**src/rtl/hazard_pkg.sv**
```systemverilog
// Shared definitions for the pipeline hazard controller: FSM encoding,
// flush length and multiply/divide timeout limit.
package hazard_pkg;

   typedef enum logic [1:0] {
      IDLE     = 2'd0,
      MD_BUSY  = 2'd1,
      MEM_WAIT = 2'd2,
      FLUSH    = 2'd3
   } hazard_state_e;

   localparam int unsigned FLUSH_CYCLES  = 2;
   localparam logic [5:0]  MD_TIMEOUT    = 6'd63;
   localparam logic [15:0] STALL_CNT_MAX = 16'hFFFF;

endpackage

```
**src/rtl/load_use_detect.sv**
```systemverilog
// Detects a decode-stage source operand that depends on a load still in execute.
module load_use_detect (
   input  logic       de_valid_i,
   input  logic [4:0] de_rs1addr_i,
   input  logic [4:0] de_rs2addr_i,
   input  logic       de_rs1_used_i,
   input  logic       de_rs2_used_i,
   input  logic       ex_load_i,
   input  logic       ex_wr_reg_i,
   input  logic [4:0] ex_wr_regindex_i,
   output logic       load_use_o
);

   logic exLoadWrites;
   logic rs1Hit;
   logic rs2Hit;

   // x0 is hardwired to zero, so a load targeting it never creates a dependency
   assign exLoadWrites = ex_load_i & ex_wr_reg_i & (ex_wr_regindex_i != 5'd0);
   assign rs1Hit       = de_rs1_used_i & (de_rs1addr_i == ex_wr_regindex_i);
   assign rs2Hit       = de_rs2_used_i & (de_rs2addr_i == ex_wr_regindex_i);
   assign load_use_o   = de_valid_i & exLoadWrites & (rs1Hit | rs2Hit);

endmodule

```
**src/rtl/hazard_ctrl.sv**
```systemverilog
// Pipeline hazard controller: load-use stalls, multiply/divide and memory
// wait stalls, flush sequencing and a saturating stall-cycle counter.
module hazard_ctrl
   import hazard_pkg::*;
(
   input  logic        clk,
   input  logic        cpurst_n,
   input  logic [4:0]  de_rs1addr,
   input  logic [4:0]  de_rs2addr,
   input  logic        de_valid,
   input  logic        de_rs1_used,
   input  logic        de_rs2_used,
   input  logic        ex_load,
   input  logic        ex_wr_reg,
   input  logic [4:0]  ex_wr_regindex,
   input  logic        ex_md_op,
   input  logic        md_done,
   input  logic        mem_req,
   input  logic        mem_ack,
   input  logic        mem2wb_exp_ffout,
   input  logic        interrupt,
   output logic        de_stall,
   output logic        mult_stall,
   output logic        mem_stall,
   output logic        flush,
   output logic        md_kill,
   output logic        md_timeout,
   output logic [15:0] stall_cnt
);

   localparam logic [1:0] FLUSH_LAST = 2'(FLUSH_CYCLES - 1);

   hazard_state_e state_q, state_d;
   logic [5:0]    mdCnt_q, mdCnt_d;
   logic [1:0]    flushCnt_q, flushCnt_d;
   logic          pending_q, pending_d;
   logic [15:0]   stallCnt_q;
   logic          loadUse;
   logic          flushCause;

   assign flushCause = mem2wb_exp_ffout | interrupt;

   load_use_detect u_load_use_detect (
      .de_valid_i       (de_valid),
      .de_rs1addr_i     (de_rs1addr),
      .de_rs2addr_i     (de_rs2addr),
      .de_rs1_used_i    (de_rs1_used),
      .de_rs2_used_i    (de_rs2_used),
      .ex_load_i        (ex_load),
      .ex_wr_reg_i      (ex_wr_reg),
      .ex_wr_regindex_i (ex_wr_regindex),
      .load_use_o       (loadUse)
   );

   always_ff @(posedge clk or negedge cpurst_n) begin
      if (!cpurst_n) begin
         state_q    <= IDLE;
         mdCnt_q    <= '0;
         flushCnt_q <= '0;
         pending_q  <= 1'b0;
      end else begin
         state_q    <= state_d;
         mdCnt_q    <= mdCnt_d;
         flushCnt_q <= flushCnt_d;
         pending_q  <= pending_d;
      end
   end

   // A memory access in flight is always allowed to complete; any flush
   // request seen meanwhile is parked in pending_q until the acknowledge.
   always_comb begin
      state_d    = state_q;
      mdCnt_d    = mdCnt_q;
      flushCnt_d = flushCnt_q;
      pending_d  = pending_q;
      unique case (state_q)
         IDLE: begin
            mdCnt_d    = '0;
            flushCnt_d = '0;
            pending_d  = 1'b0;
            if (flushCause)              state_d = FLUSH;
            else if (ex_md_op)           state_d = MD_BUSY;
            else if (mem_req && !mem_ack) state_d = MEM_WAIT;
         end
         MD_BUSY: begin
            if (flushCause) begin
               state_d    = FLUSH;
               flushCnt_d = '0;
            end else if (md_done || mdCnt_q == MD_TIMEOUT) begin
               state_d = IDLE;
            end else begin
               mdCnt_d = mdCnt_q + 6'd1;
            end
         end
         MEM_WAIT: begin
            if (mem_ack) begin
               pending_d  = 1'b0;
               flushCnt_d = '0;
               state_d    = (pending_q || flushCause) ? FLUSH : IDLE;
            end else begin
               pending_d = pending_q | flushCause;
            end
         end
         FLUSH: begin
            if (flushCause)                 flushCnt_d = '0;
            else if (flushCnt_q == FLUSH_LAST) state_d = IDLE;
            else                            flushCnt_d = flushCnt_q + 2'd1;
         end
      endcase
   end

   // A completed multiply/divide result is not killed even when a flush
   // arrives in the same cycle as md_done.
   always_comb begin
      mult_stall = (state_q == MD_BUSY) && !md_done && (mdCnt_q != MD_TIMEOUT);
      md_timeout = (state_q == MD_BUSY) && !md_done && !flushCause && (mdCnt_q == MD_TIMEOUT);
      md_kill    = (state_q == MD_BUSY) && flushCause && !md_done;
      mem_stall  = ((state_q == IDLE) && mem_req && !mem_ack) ||
                   ((state_q == MEM_WAIT) && !mem_ack);
      flush      = (state_q == FLUSH) ||
                   (((state_q == IDLE) || (state_q == MD_BUSY)) && flushCause) ||
                   ((state_q == MEM_WAIT) && mem_ack && (pending_q || flushCause));
      de_stall   = loadUse && !mult_stall && !mem_stall && !flush;
   end

   always_ff @(posedge clk or negedge cpurst_n) begin
      if (!cpurst_n)
         stallCnt_q <= '0;
      else if ((de_stall || mult_stall || mem_stall) && stallCnt_q != STALL_CNT_MAX)
         stallCnt_q <= stallCnt_q + 16'd1;
   end

   assign stall_cnt = stallCnt_q;

endmodule

```
**config.mk**
```make
export PLATFORM = asap7
export DESIGN_NAME = hazard_ctrl
export DESIGN_NICKNAME = d
export VERILOG_FILES = /design/src/rtl/hazard_pkg.sv /design/src/rtl/load_use_detect.sv /design/src/rtl/hazard_ctrl.sv
export SDC_FILE = /design/constraint.sdc
export NUM_CORES = 1
export LEC_CHECK = 0
export BUFFER_PORTS_ARGS = -buffer_cell BUFx4_ASAP7_75t_R
export CORE_MARGIN = 1
export CORE_UTILIZATION = 58
export CORNER = TC
export CTS_CLUSTER_DIAMETER = 10
export DETAILED_ROUTE_END_ITERATION = 8
export GPL_TIMING_DRIVEN = 0
export PLACE_DENSITY_LB_ADDON = 0.08
export SYNTH_ARGS = -nofsm -noshare
export SYNTH_HDL_FRONTEND = slang
export SYNTH_SLANG_ARGS = --single-unit
```
**constraint.sdc**
```tcl
# times in ps, capacitances in fF
create_clock -name clk -period 740 [get_ports clk]
set_input_delay 74 -clock clk [delete_from_list [all_inputs] [get_ports clk]]
set_output_delay 74 -clock clk [all_outputs]
set_load 1 [all_outputs]
```
==> results of run 1 <==
-- layout make-up --
class / count / area share
Buffer: 9 / 0.0245
Sequential cell: 27 / 0.302
Timing Repair Buffer: 49 / 0.147
Multi-Input combinational cell: 123 / 0.407
Tap cell: 48 / 0.0412
Clock buffer: 4 / 0.00859
Inverter: 27 / 0.0348
Tie cell: 27 / 0.0348
-- kinds of logic after synthesis --
kind of cell,count (synthesis)
buf+inv,36
simple gates,61
flops,27
xor+xnor,20
compound gates,42
other cells,1
-- placed cells by master (no fill, tap or decap) --
cell type	count
NOR3x1	2
DFFASRHQNx1	27
AND2x2	4
NAND2x1	4
AOI22x1	2
NOR2x1	9
AO22x1	1
AO32x1	2
OR2x2	9
OA211x2	5
AO221x1	1
AND4x1	2
BUFx4	49
AND3x1	2
OR3x1	12
OAI21x1	9
AO33x2	2
BUFx2	9
XNOR2x2	18
INVx1	27
OR4x1	11
OA21x2	13
OR5x1	3
BUFx4f	2
AOI21x1	2
NOR2x2	1
AND5x1	1
OR3x2	1
BUFx6f	1
AO21x1	5
XNOR2x1	2
TIEHIx1	27
BUFx3	1
-- worst max path at each step --
stage | start | endpoint | slack, ps | cells after the start
after floorplan | stall_cnt[0]$_DFFE_PN0P_ | stall_cnt[14]$_DFFE_PN0P_ | 414 | 7
after global placement | mem2wb_exp_ffout | stall_cnt[4]$_DFFE_PN0P_ | 378 | 8
after detailed placement | mem2wb_exp_ffout | stall_cnt[4]$_DFFE_PN0P_ | 377 | 8
after CTS | mdCnt_q[1]$_DFFE_PN0P_ | de_stall | 370 | 5
after global routing | mdCnt_q[1]$_DFFE_PN0P_ | de_stall | 361 | 5
final | mdCnt_q[1]$_DFFE_PN0P_ | de_stall | 371 | 5
-- per-stage QoR --
step / setup WS [ps] / hold slack, ps / std cells
4_1_cts: 370 / 25.3 / 314
3_5_place_dp: 377 / 58.5 / 310
2_1_floorplan: 414 / 52.8 / 213
6_report: 371 / 24.3 / 314
5_1_grt: 361 / 22.2 / 314
3_3_place_gp: 378 / 57.7 / 310
-- power breakdown --
part	switching (W)	internal, W
logic	0.0000428	0.0000489
registers	0.0000106	0.0000467
clock network	0.0000122	0.00000555
-- sequential cells by signal (all words and copies together), names as in the netlist --
register    cells
stall_cnt      16
state_q         2
pending_q       1
mdCnt_q         6
flushCnt_q      2
-- metal layers --
metal,vias to the layer above,share of wire
M5,0,0.030
M3,135,0.47
M2,1083,0.39
M7,-,0
M6,0,0
M1,767,-
M4,26,0.10
==> impl_metrics.ini, run 1 <==
[worst_setup_path]
slowest_delay_ps = 85
cp.arrival_ps = 295
reg2reg_slack_ps = 389
regToRegEndpoint = stall_cnt[4]$_DFFE_PN0P_
critPathTopFamily = simple AND/OR/NAND/NOR gates
critical_path_class = reg2out
crit_buf_inv = 1
ff2ff_path_depth = 7
cp-start-kind = register
reg2reg_from = mdCnt_q[1]$_DFFE_PN0P_
critPathSlowestCell = DFFASRHQNx1
crit_path_max_fanout = 5
crit_required_ps = 666
path_cells = OR4x1 -> OR2x2 -> AO21x1 -> NOR2x1 -> BUFx4
critical_path.endpoint_type = primary output

[synthesis]
async_flop_share = 1.00
synth-seq-cells = 27
synthXorXnorAreaFrac = 0.124
syn-instance-count = 187
yosys-top-cells-count = 27 x DFFASRHQNx1, 27 x INVx1, 18 x XNOR2x2
synth-adder-area-share = 0
synth_top_area_frac = 0.392
synth_seq_area_share = 0.392
netlist_area_um2 = 26.1
ys.flop_type = DFFASRHQNx1
yosysUniqueCellTypes = 32
synth_compound_area_frac = 0.181
synth_area_leaders = DFFASRHQNx1 39%, XNOR2x2 11%, OA21x2 5.1%
syn_avg_cell_area_um2 = 0.140
synth_comb_area_leader = simple AND/OR/NAND/NOR gates
synth_top_area_cell = DFFASRHQNx1
synth_simple_gate_area_share = 0.224
yosysWarnings = 1

[timing]
finalCritPeriodShare = 0.499
fin_skew_ps = 5.39
drv_slew = 0
tightest_slew_ps = 71.7
tns_ps = 0
fmax_mhz = 2710
slew_headroom = 0.776
hold_viol_final = 0
min_period_ps = 369
setup_violations = 0
rsz0062_at_grt = false

[global_route]
m4_usage = 0.0205
grt_util_m3 = 0.163
grt_usage = 0.0826
use_m2 = 0.196
overflow = 0
grt_pass1_vias = 1855
grt_max_degree = 28
grt_first_pass_wirelength_um = 824
top_usage_layer = M2

[power_and_ir_drop]
power.density_nw_per_um2 = 4910
p_leak_nw = 27.4
total_power_w = 0.000167
ir_drop_mv = 1.18

[placement]
post-dp-hpwl_um = 393
gp_congestion = 0.549
numPortBuffers = 49
placed_cell_area_um2 = 33.7

[floorplan]
fp-row-count = 24
die_y_um = 8.71
initial_core_util = 0.607
die_w_um = 8.71
io_pins = 50
die-area_um2 = 75.8
core_um2 = 43.0

[clock_network]
path_clk_slew_ps = 42
postCtsSetupRepairBufs = 0
clk_latency_ps = 51
cts_hold_buf = 0
cts_inserted_buffers = 3
cts-root-buf = BUFx2
cts_tree = built
cts_max_level = 1
clock_sinks = 27
clockBufferDepth = 2
ctsResizeCount = 0

[hold_path]
hp-class = in2async

[routing]
antenna_left = 0
drtPass1Iterations = 3
vias_per_cell = 6.40
drc = 0
route.m4.wl_um = 51
drtIter0Drc = 31
drt-m2-wl_um = 194
vias = 2011
wire_per_inst_um = 1.59
drt_wl_total_um = 498
route.m3.wl_um = 236

[cells_and_area]
fin_util = 0.789
multi_input_area_um2 = 13.8
syn_to_final_growth_pct = 30.0
regArea_um2 = 10.2
insertedDiodeCount = 0
design_area_um2 = 33.9
fill_cells = 229
nets = 295
drive_gt1_frac = 0.432

[status]
outcome = complete, no violations

[run]
maxCapViolCount = 0
(Power assumes the default switching activity.)
==> inputs of run 2 (changes only) <==
- CORE_UTILIZATION: 58 -> 49
- clock period: 740 -> 310 ps (I/O delays scaled with it)
==> impl_metrics.ini, run 2 (synthesis results as in run 1) <==
[global_route]
grt_usage = 0.0791
grt_max_degree = 28
overflow = 0
grt_first_pass_wirelength_um = 893
grt_pass1_vias = 1911

[floorplan]
die-area_um2 = 86.5
core_um2 = 50.8
io_pins = 50
die_w_um = 9.30
die_y_um = 9.30
initial_core_util = 0.514
fp-row-count = 26

[cells_and_area]
syn_to_final_growth_pct = 39.0
layout_commonest_cell = BUFx4
multi_input_area_um2 = 14.2
nets = 314
largest_reg_flops = 16
instances_no_fill = 337
drive_gt1_frac = 0.491
regArea_um2 = 10.2
final_cell_mix = 48 x BUFx4, 27 x DFFASRHQNx1, 27 x TIEHIx1
insertedDiodeCount = 0
fill_cells = 291

[routing]
antenna_left = 0
route.m4.wl_um = 68
drtIter0Drc = 28
drc = 0
drt-m2-wl_um = 209
drt_wl_total_um = 543
wire_per_inst_um = 1.61
vias_per_cell = 6.31
route.m3.wl_um = 251
vias = 2127
drtPass1Iterations = 3

[timing]
min_period_ps = 309
finalCritPeriodShare = 0.997
setup_violations = 0
fin_skew_ps = 5.53
fmax_mhz = 3240
drv_slew = 0
tightest_slew_ps = 121
hold_viol_final = 0
rsz0062_at_grt = true
slew_headroom = 0.621
tns_ps = 0

[worst_setup_path]
crit_path_max_fanout = 7
cp.arrival_ps = 347
critical_path.endpoint_type = register
path_cells = OR4x1 -> OR2x2 -> OR4x1 -> BUFx6f -> OR3x2 -> OR2x2 -> AOI22x1
regToRegEndpoint = stall_cnt[13]$_DFFE_PN0P_
crit_required_ps = 348
cp-start-kind = register
ff2ff_path_depth = 7
critPathSlowestCell = DFFASRHQNx1
critical_path_class = reg2reg
reg2reg_slack_ps = 1
slowest_delay_ps = 77
reg2reg_from = stall_cnt[1]$_DFFE_PN0P_

[power_and_ir_drop]
power.density_nw_per_um2 = 12100
p_leak_nw = 31.1
total_power_w = 0.000440
ir_drop_mv = 2.99

[placement]
gp_congestion = 0.543
post-dp-hpwl_um = 395
dp_cells = 314
numPortBuffers = 49

[clock_network]
clk_latency_ps = 53
clock_sinks = 27
clockBufferDepth = 2
cts_inserted_buffers = 3
cts_tree = built
cts-root-buf = BUFx2
path_clk_slew_ps = 48
cts_max_level = 1

[status]
outcome = complete, no violations

[hold_path]
holdPathEnd = mdCnt_q[0]$_DFFE_PN0P_
hp-class = in2reg
min_delay_path_depth = 3
hold_path_startpoint = md_done

[run]
maxCapViolCount = 0
run 2: cell type report:
cell class | instances | area share
clock buffers | 3 | 0.00602
well taps | 52 | 0.0418
clock inverters | 1 | 0.00241
multi-input cells | 123 | 0.391
inverters | 27 | 0.0329
plain buffers | 7 | 0.0205
tie cells | 27 | 0.0325
flip-flops and latches | 27 | 0.282
repair buffers | 70 | 0.191
run 2: power by group:
| group | switching (W) | internal, W |
|---|---|---|
| sequential | 0.0000203 | 0.000111 |
| clock | 0.0000325 | 0.0000118 |
| combinational | 0.000118 | 0.000146 |
run 2: how the worst max path moves through the flow:
stage | startpoint | slack (ps) | cells after the start | endpoint
floorplan | mdCnt_q[0]$_DFFE_PN0P_ | -9 | 8 | stall_cnt[4]$_DFFE_PN0P_
global placement | mdCnt_q[1]$_DFFE_PN0P_ | -37 | 7 | stall_cnt[4]$_DFFE_PN0P_
detailed placement | mdCnt_q[1]$_DFFE_PN0P_ | -36 | 7 | stall_cnt[4]$_DFFE_PN0P_
CTS | stall_cnt[1]$_DFFE_PN0P_ | -0.09 | 7 | stall_cnt[13]$_DFFE_PN0P_
global route | stall_cnt[1]$_DFFE_PN0P_ | -4 | 7 | stall_cnt[13]$_DFFE_PN0P_
finish | stall_cnt[1]$_DFFE_PN0P_ | 1 | 7 | stall_cnt[13]$_DFFE_PN0P_
run 2: metrics by stage:
stage,utilization,worst slack [ps],hold slack [ps],area (um^2)
global placement,0.667,-36.6,44.9,33.9
finish,0.715,0.975,12.3,36.3
CTS,0.713,-0.0929,10.7,36.2
floorplan,-,-8.83,9.84,27.4
global route,0.715,-4.30,8.34,36.3
detailed placement,0.667,-36.0,46.0,33.9
run 2: what timing repair did:
item | 4_1_cts | 5_1_grt
pin swaps | 10 | 11
setup buffers | 16 | 2
endpoints found under the hold margin | 27 | 0
endpoints found under the setup margin | 19 | 16
cloned | 1 | 0
hold buffers | 2 | 0
resized for setup | 5 | 3
run 2: metal layers:
layer,track usage,part of all wire,vias to the layer above
M7,0,0,-
M6,0,0,0
M5,0.0206,0.024,0
M4,0.0258,0.13,23
M3,0.148,0.46,159
M2,0.192,0.38,1140
M1,-,-,805
run 2: critical path, delay by kind of cell (launching register included):
family                 cells  cell delay, ps
AOI/OAI and AO/OA          1              14
buffers and inverters      1              23
and+or+nand+nor            5             179
DFF                        1              77
==> inputs of run 3 (changes only) <==
- GPL_TIMING_DRIVEN: 0 -> unset
- RECOVER_POWER: unset -> 25
==> impl_metrics.ini, run 3 (synthesis results as in run 1) <==
[timing]
hold_ws_ps = 19.3
tightest_slew_ps = 123
fmax_mhz = 3270
min_period_ps = 306
finalCritPeriodShare = 0.986
rsz0062_at_grt = true
hold_viol_final = 0
slew_headroom = 0.615
fin_skew_ps = 4.65
drv_slew = 0
setup_violations = 0

[global_route]
overflow = 0
grt_pass1_vias = 2006
grt_max_degree = 28
grt_usage = 0.0772
grt_first_pass_wirelength_um = 889

[run]
maxCapViolCount = 0

[cells_and_area]
largest_reg_flops = 16
drive_gt1_frac = 0.490
layout_commonest_cell = BUFx4
fin_util = 0.720
nets = 317
syn_to_final_growth_pct = 40.1
insertedDiodeCount = 0
final_cell_mix = 49 x BUFx4, 27 x INVx1, 27 x DFFASRHQNx1, 27 x TIEHIx1, 24 x BUFx3
instances_no_fill = 340

[clock_network]
cts_max_level = 1
clock_sinks = 27
cts-root-buf = BUFx2
clk_latency_ps = 52
path_clk_slew_ps = 47
cts_inserted_buffers = 3
cts_tree = built
clockBufferDepth = 2

[routing]
drtPass1Iterations = 3
wire_per_inst_um = 1.55
drt_wl_total_um = 526
vias = 2080
vias_per_cell = 6.12
drtIter0Drc = 19
antenna_left = 0
drc = 0

[floorplan]
core_um2 = 50.8
die_y_um = 9.30
die-area_um2 = 86.5
io_pins = 50
fp-row-count = 26
initial_core_util = 0.514
die_w_um = 9.30

[worst_setup_path]
ff2ff_path_depth = 6
path_cells = OR4x1 -> OR2x2 -> OR4x1 -> BUFx3 -> OR4x1 -> XNOR2x2
crit_required_ps = 352
critical_path_class = reg2reg
reg2reg_slack_ps = 4
cp-start-kind = register
cp.arrival_ps = 348
critical_path.endpoint_type = register
critPathSlowestCell = DFFASRHQNx1
cp_common_cell = OR4x1
slowest_delay_ps = 73
crit_path_max_fanout = 6

[placement]
dp_cells = 329
gp_congestion = 0.560
numPortBuffers = 49
post-dp-hpwl_um = 412

[hold_path]
hp-class = in2reg
min_delay_path_depth = 4

[power_and_ir_drop]
p_leak_nw = 31.3
ir_drop_mv = 3.00
power.density_nw_per_um2 = 12600

[status]
outcome = complete, no violations
[run 3: changes by cell type in the layout (fill, tap and decap cells not counted)]
cell	change
BUFx6f	-1
BUFx4f	-1
NOR2x2	-1
BUFx3	+7
BUFx10	+1
NOR2x1	+1
INVx1	+1
BUFx2	-3
BUFx4	+1
INVx2	-1
INVx4	-1
[run 3: critical path, delay by kind of cell (launching register included)]
| kind | cells | cell delay [ps] |
|---|---|---|
| xor+xnor | 1 | 31 |
| buf+inv | 1 | 29 |
| flops | 1 | 73 |
| simple gates | 4 | 162 |
[run 3: where the power goes]
part,total [W],switching [W],internal [W]
combinational,0.000278,0.000123,0.000155
clock,0.0000554,0.0000318,0.0000236
sequential,0.000127,0.0000154,0.000111
[run 3: metrics by stage]
stage | cell area [um^2] | setup TNS [ps] | worst slack [ps] | power, W
floorplan | 27.4 | -29.4 | -8.83 | 0.000304
global placement | 35.2 | 0 | 9.85 | 0.000386
detailed placement | 35.2 | 0 | 5.13 | 0.000387
CTS | 36.1 | 0 | 1.29 | 0.000452
global route | 36.6 | -5.80 | -2.77 | 0.000478
finish | 36.6 | 0 | 4.34 | 0.000460
[run 3: worst paths after layout]
kind                                               start                        to
min in group asynchronous                       cpurst_n    state_q[1]$_DFFE_PN0P_
worst min register to register    mdCnt_q[5]$_DFFE_PN0P_    mdCnt_q[5]$_DFFE_PN0P_
worst max register to register  stall_cnt[2]$_DFFE_PN0P_  stall_cnt[9]$_DFFE_PN0P_
worst max-delay path            stall_cnt[2]$_DFFE_PN0P_  stall_cnt[9]$_DFFE_PN0P_
worst min-delay path                            ex_md_op    state_q[1]$_DFFE_PN0P_
max in group asynchronous                       cpurst_n  stall_cnt[4]$_DFFE_PN0P_
[run 3: repair_timing]
action,in CTS,in global routing
cloned,1,0
endpoints found under the hold margin,27,0
hold buffers,2,0
gates resized for setup,2,5
setup endpoints to repair,3,7
setup buffers,3,2
pin swaps,3,8
[run 3: final cells by class]
type,instances,area [um^2]
well taps,52,1.52
flip-flops and latches,27,10.2
multi-input cells,123,14.1
repair buffers,80,7.90
tie cells,27,1.18
fillers,310,14.2
clock buffers,4,0.423
inverters,27,1.18
[run 3: layer usage]
| layer | wire length [um] | vias up | track usage |
|---|---|---|---|
| M7 | 0 | - | 0 |
| M6 | 0 | 0 | 0 |
| M5 | 17 | 0 | 0.0230 |
| M4 | 47 | 24 | 0.0183 |
| M3 | 230 | 106 | 0.142 |
| M2 | 229 | 1139 | 0.195 |
| M1 | - | 811 | - |
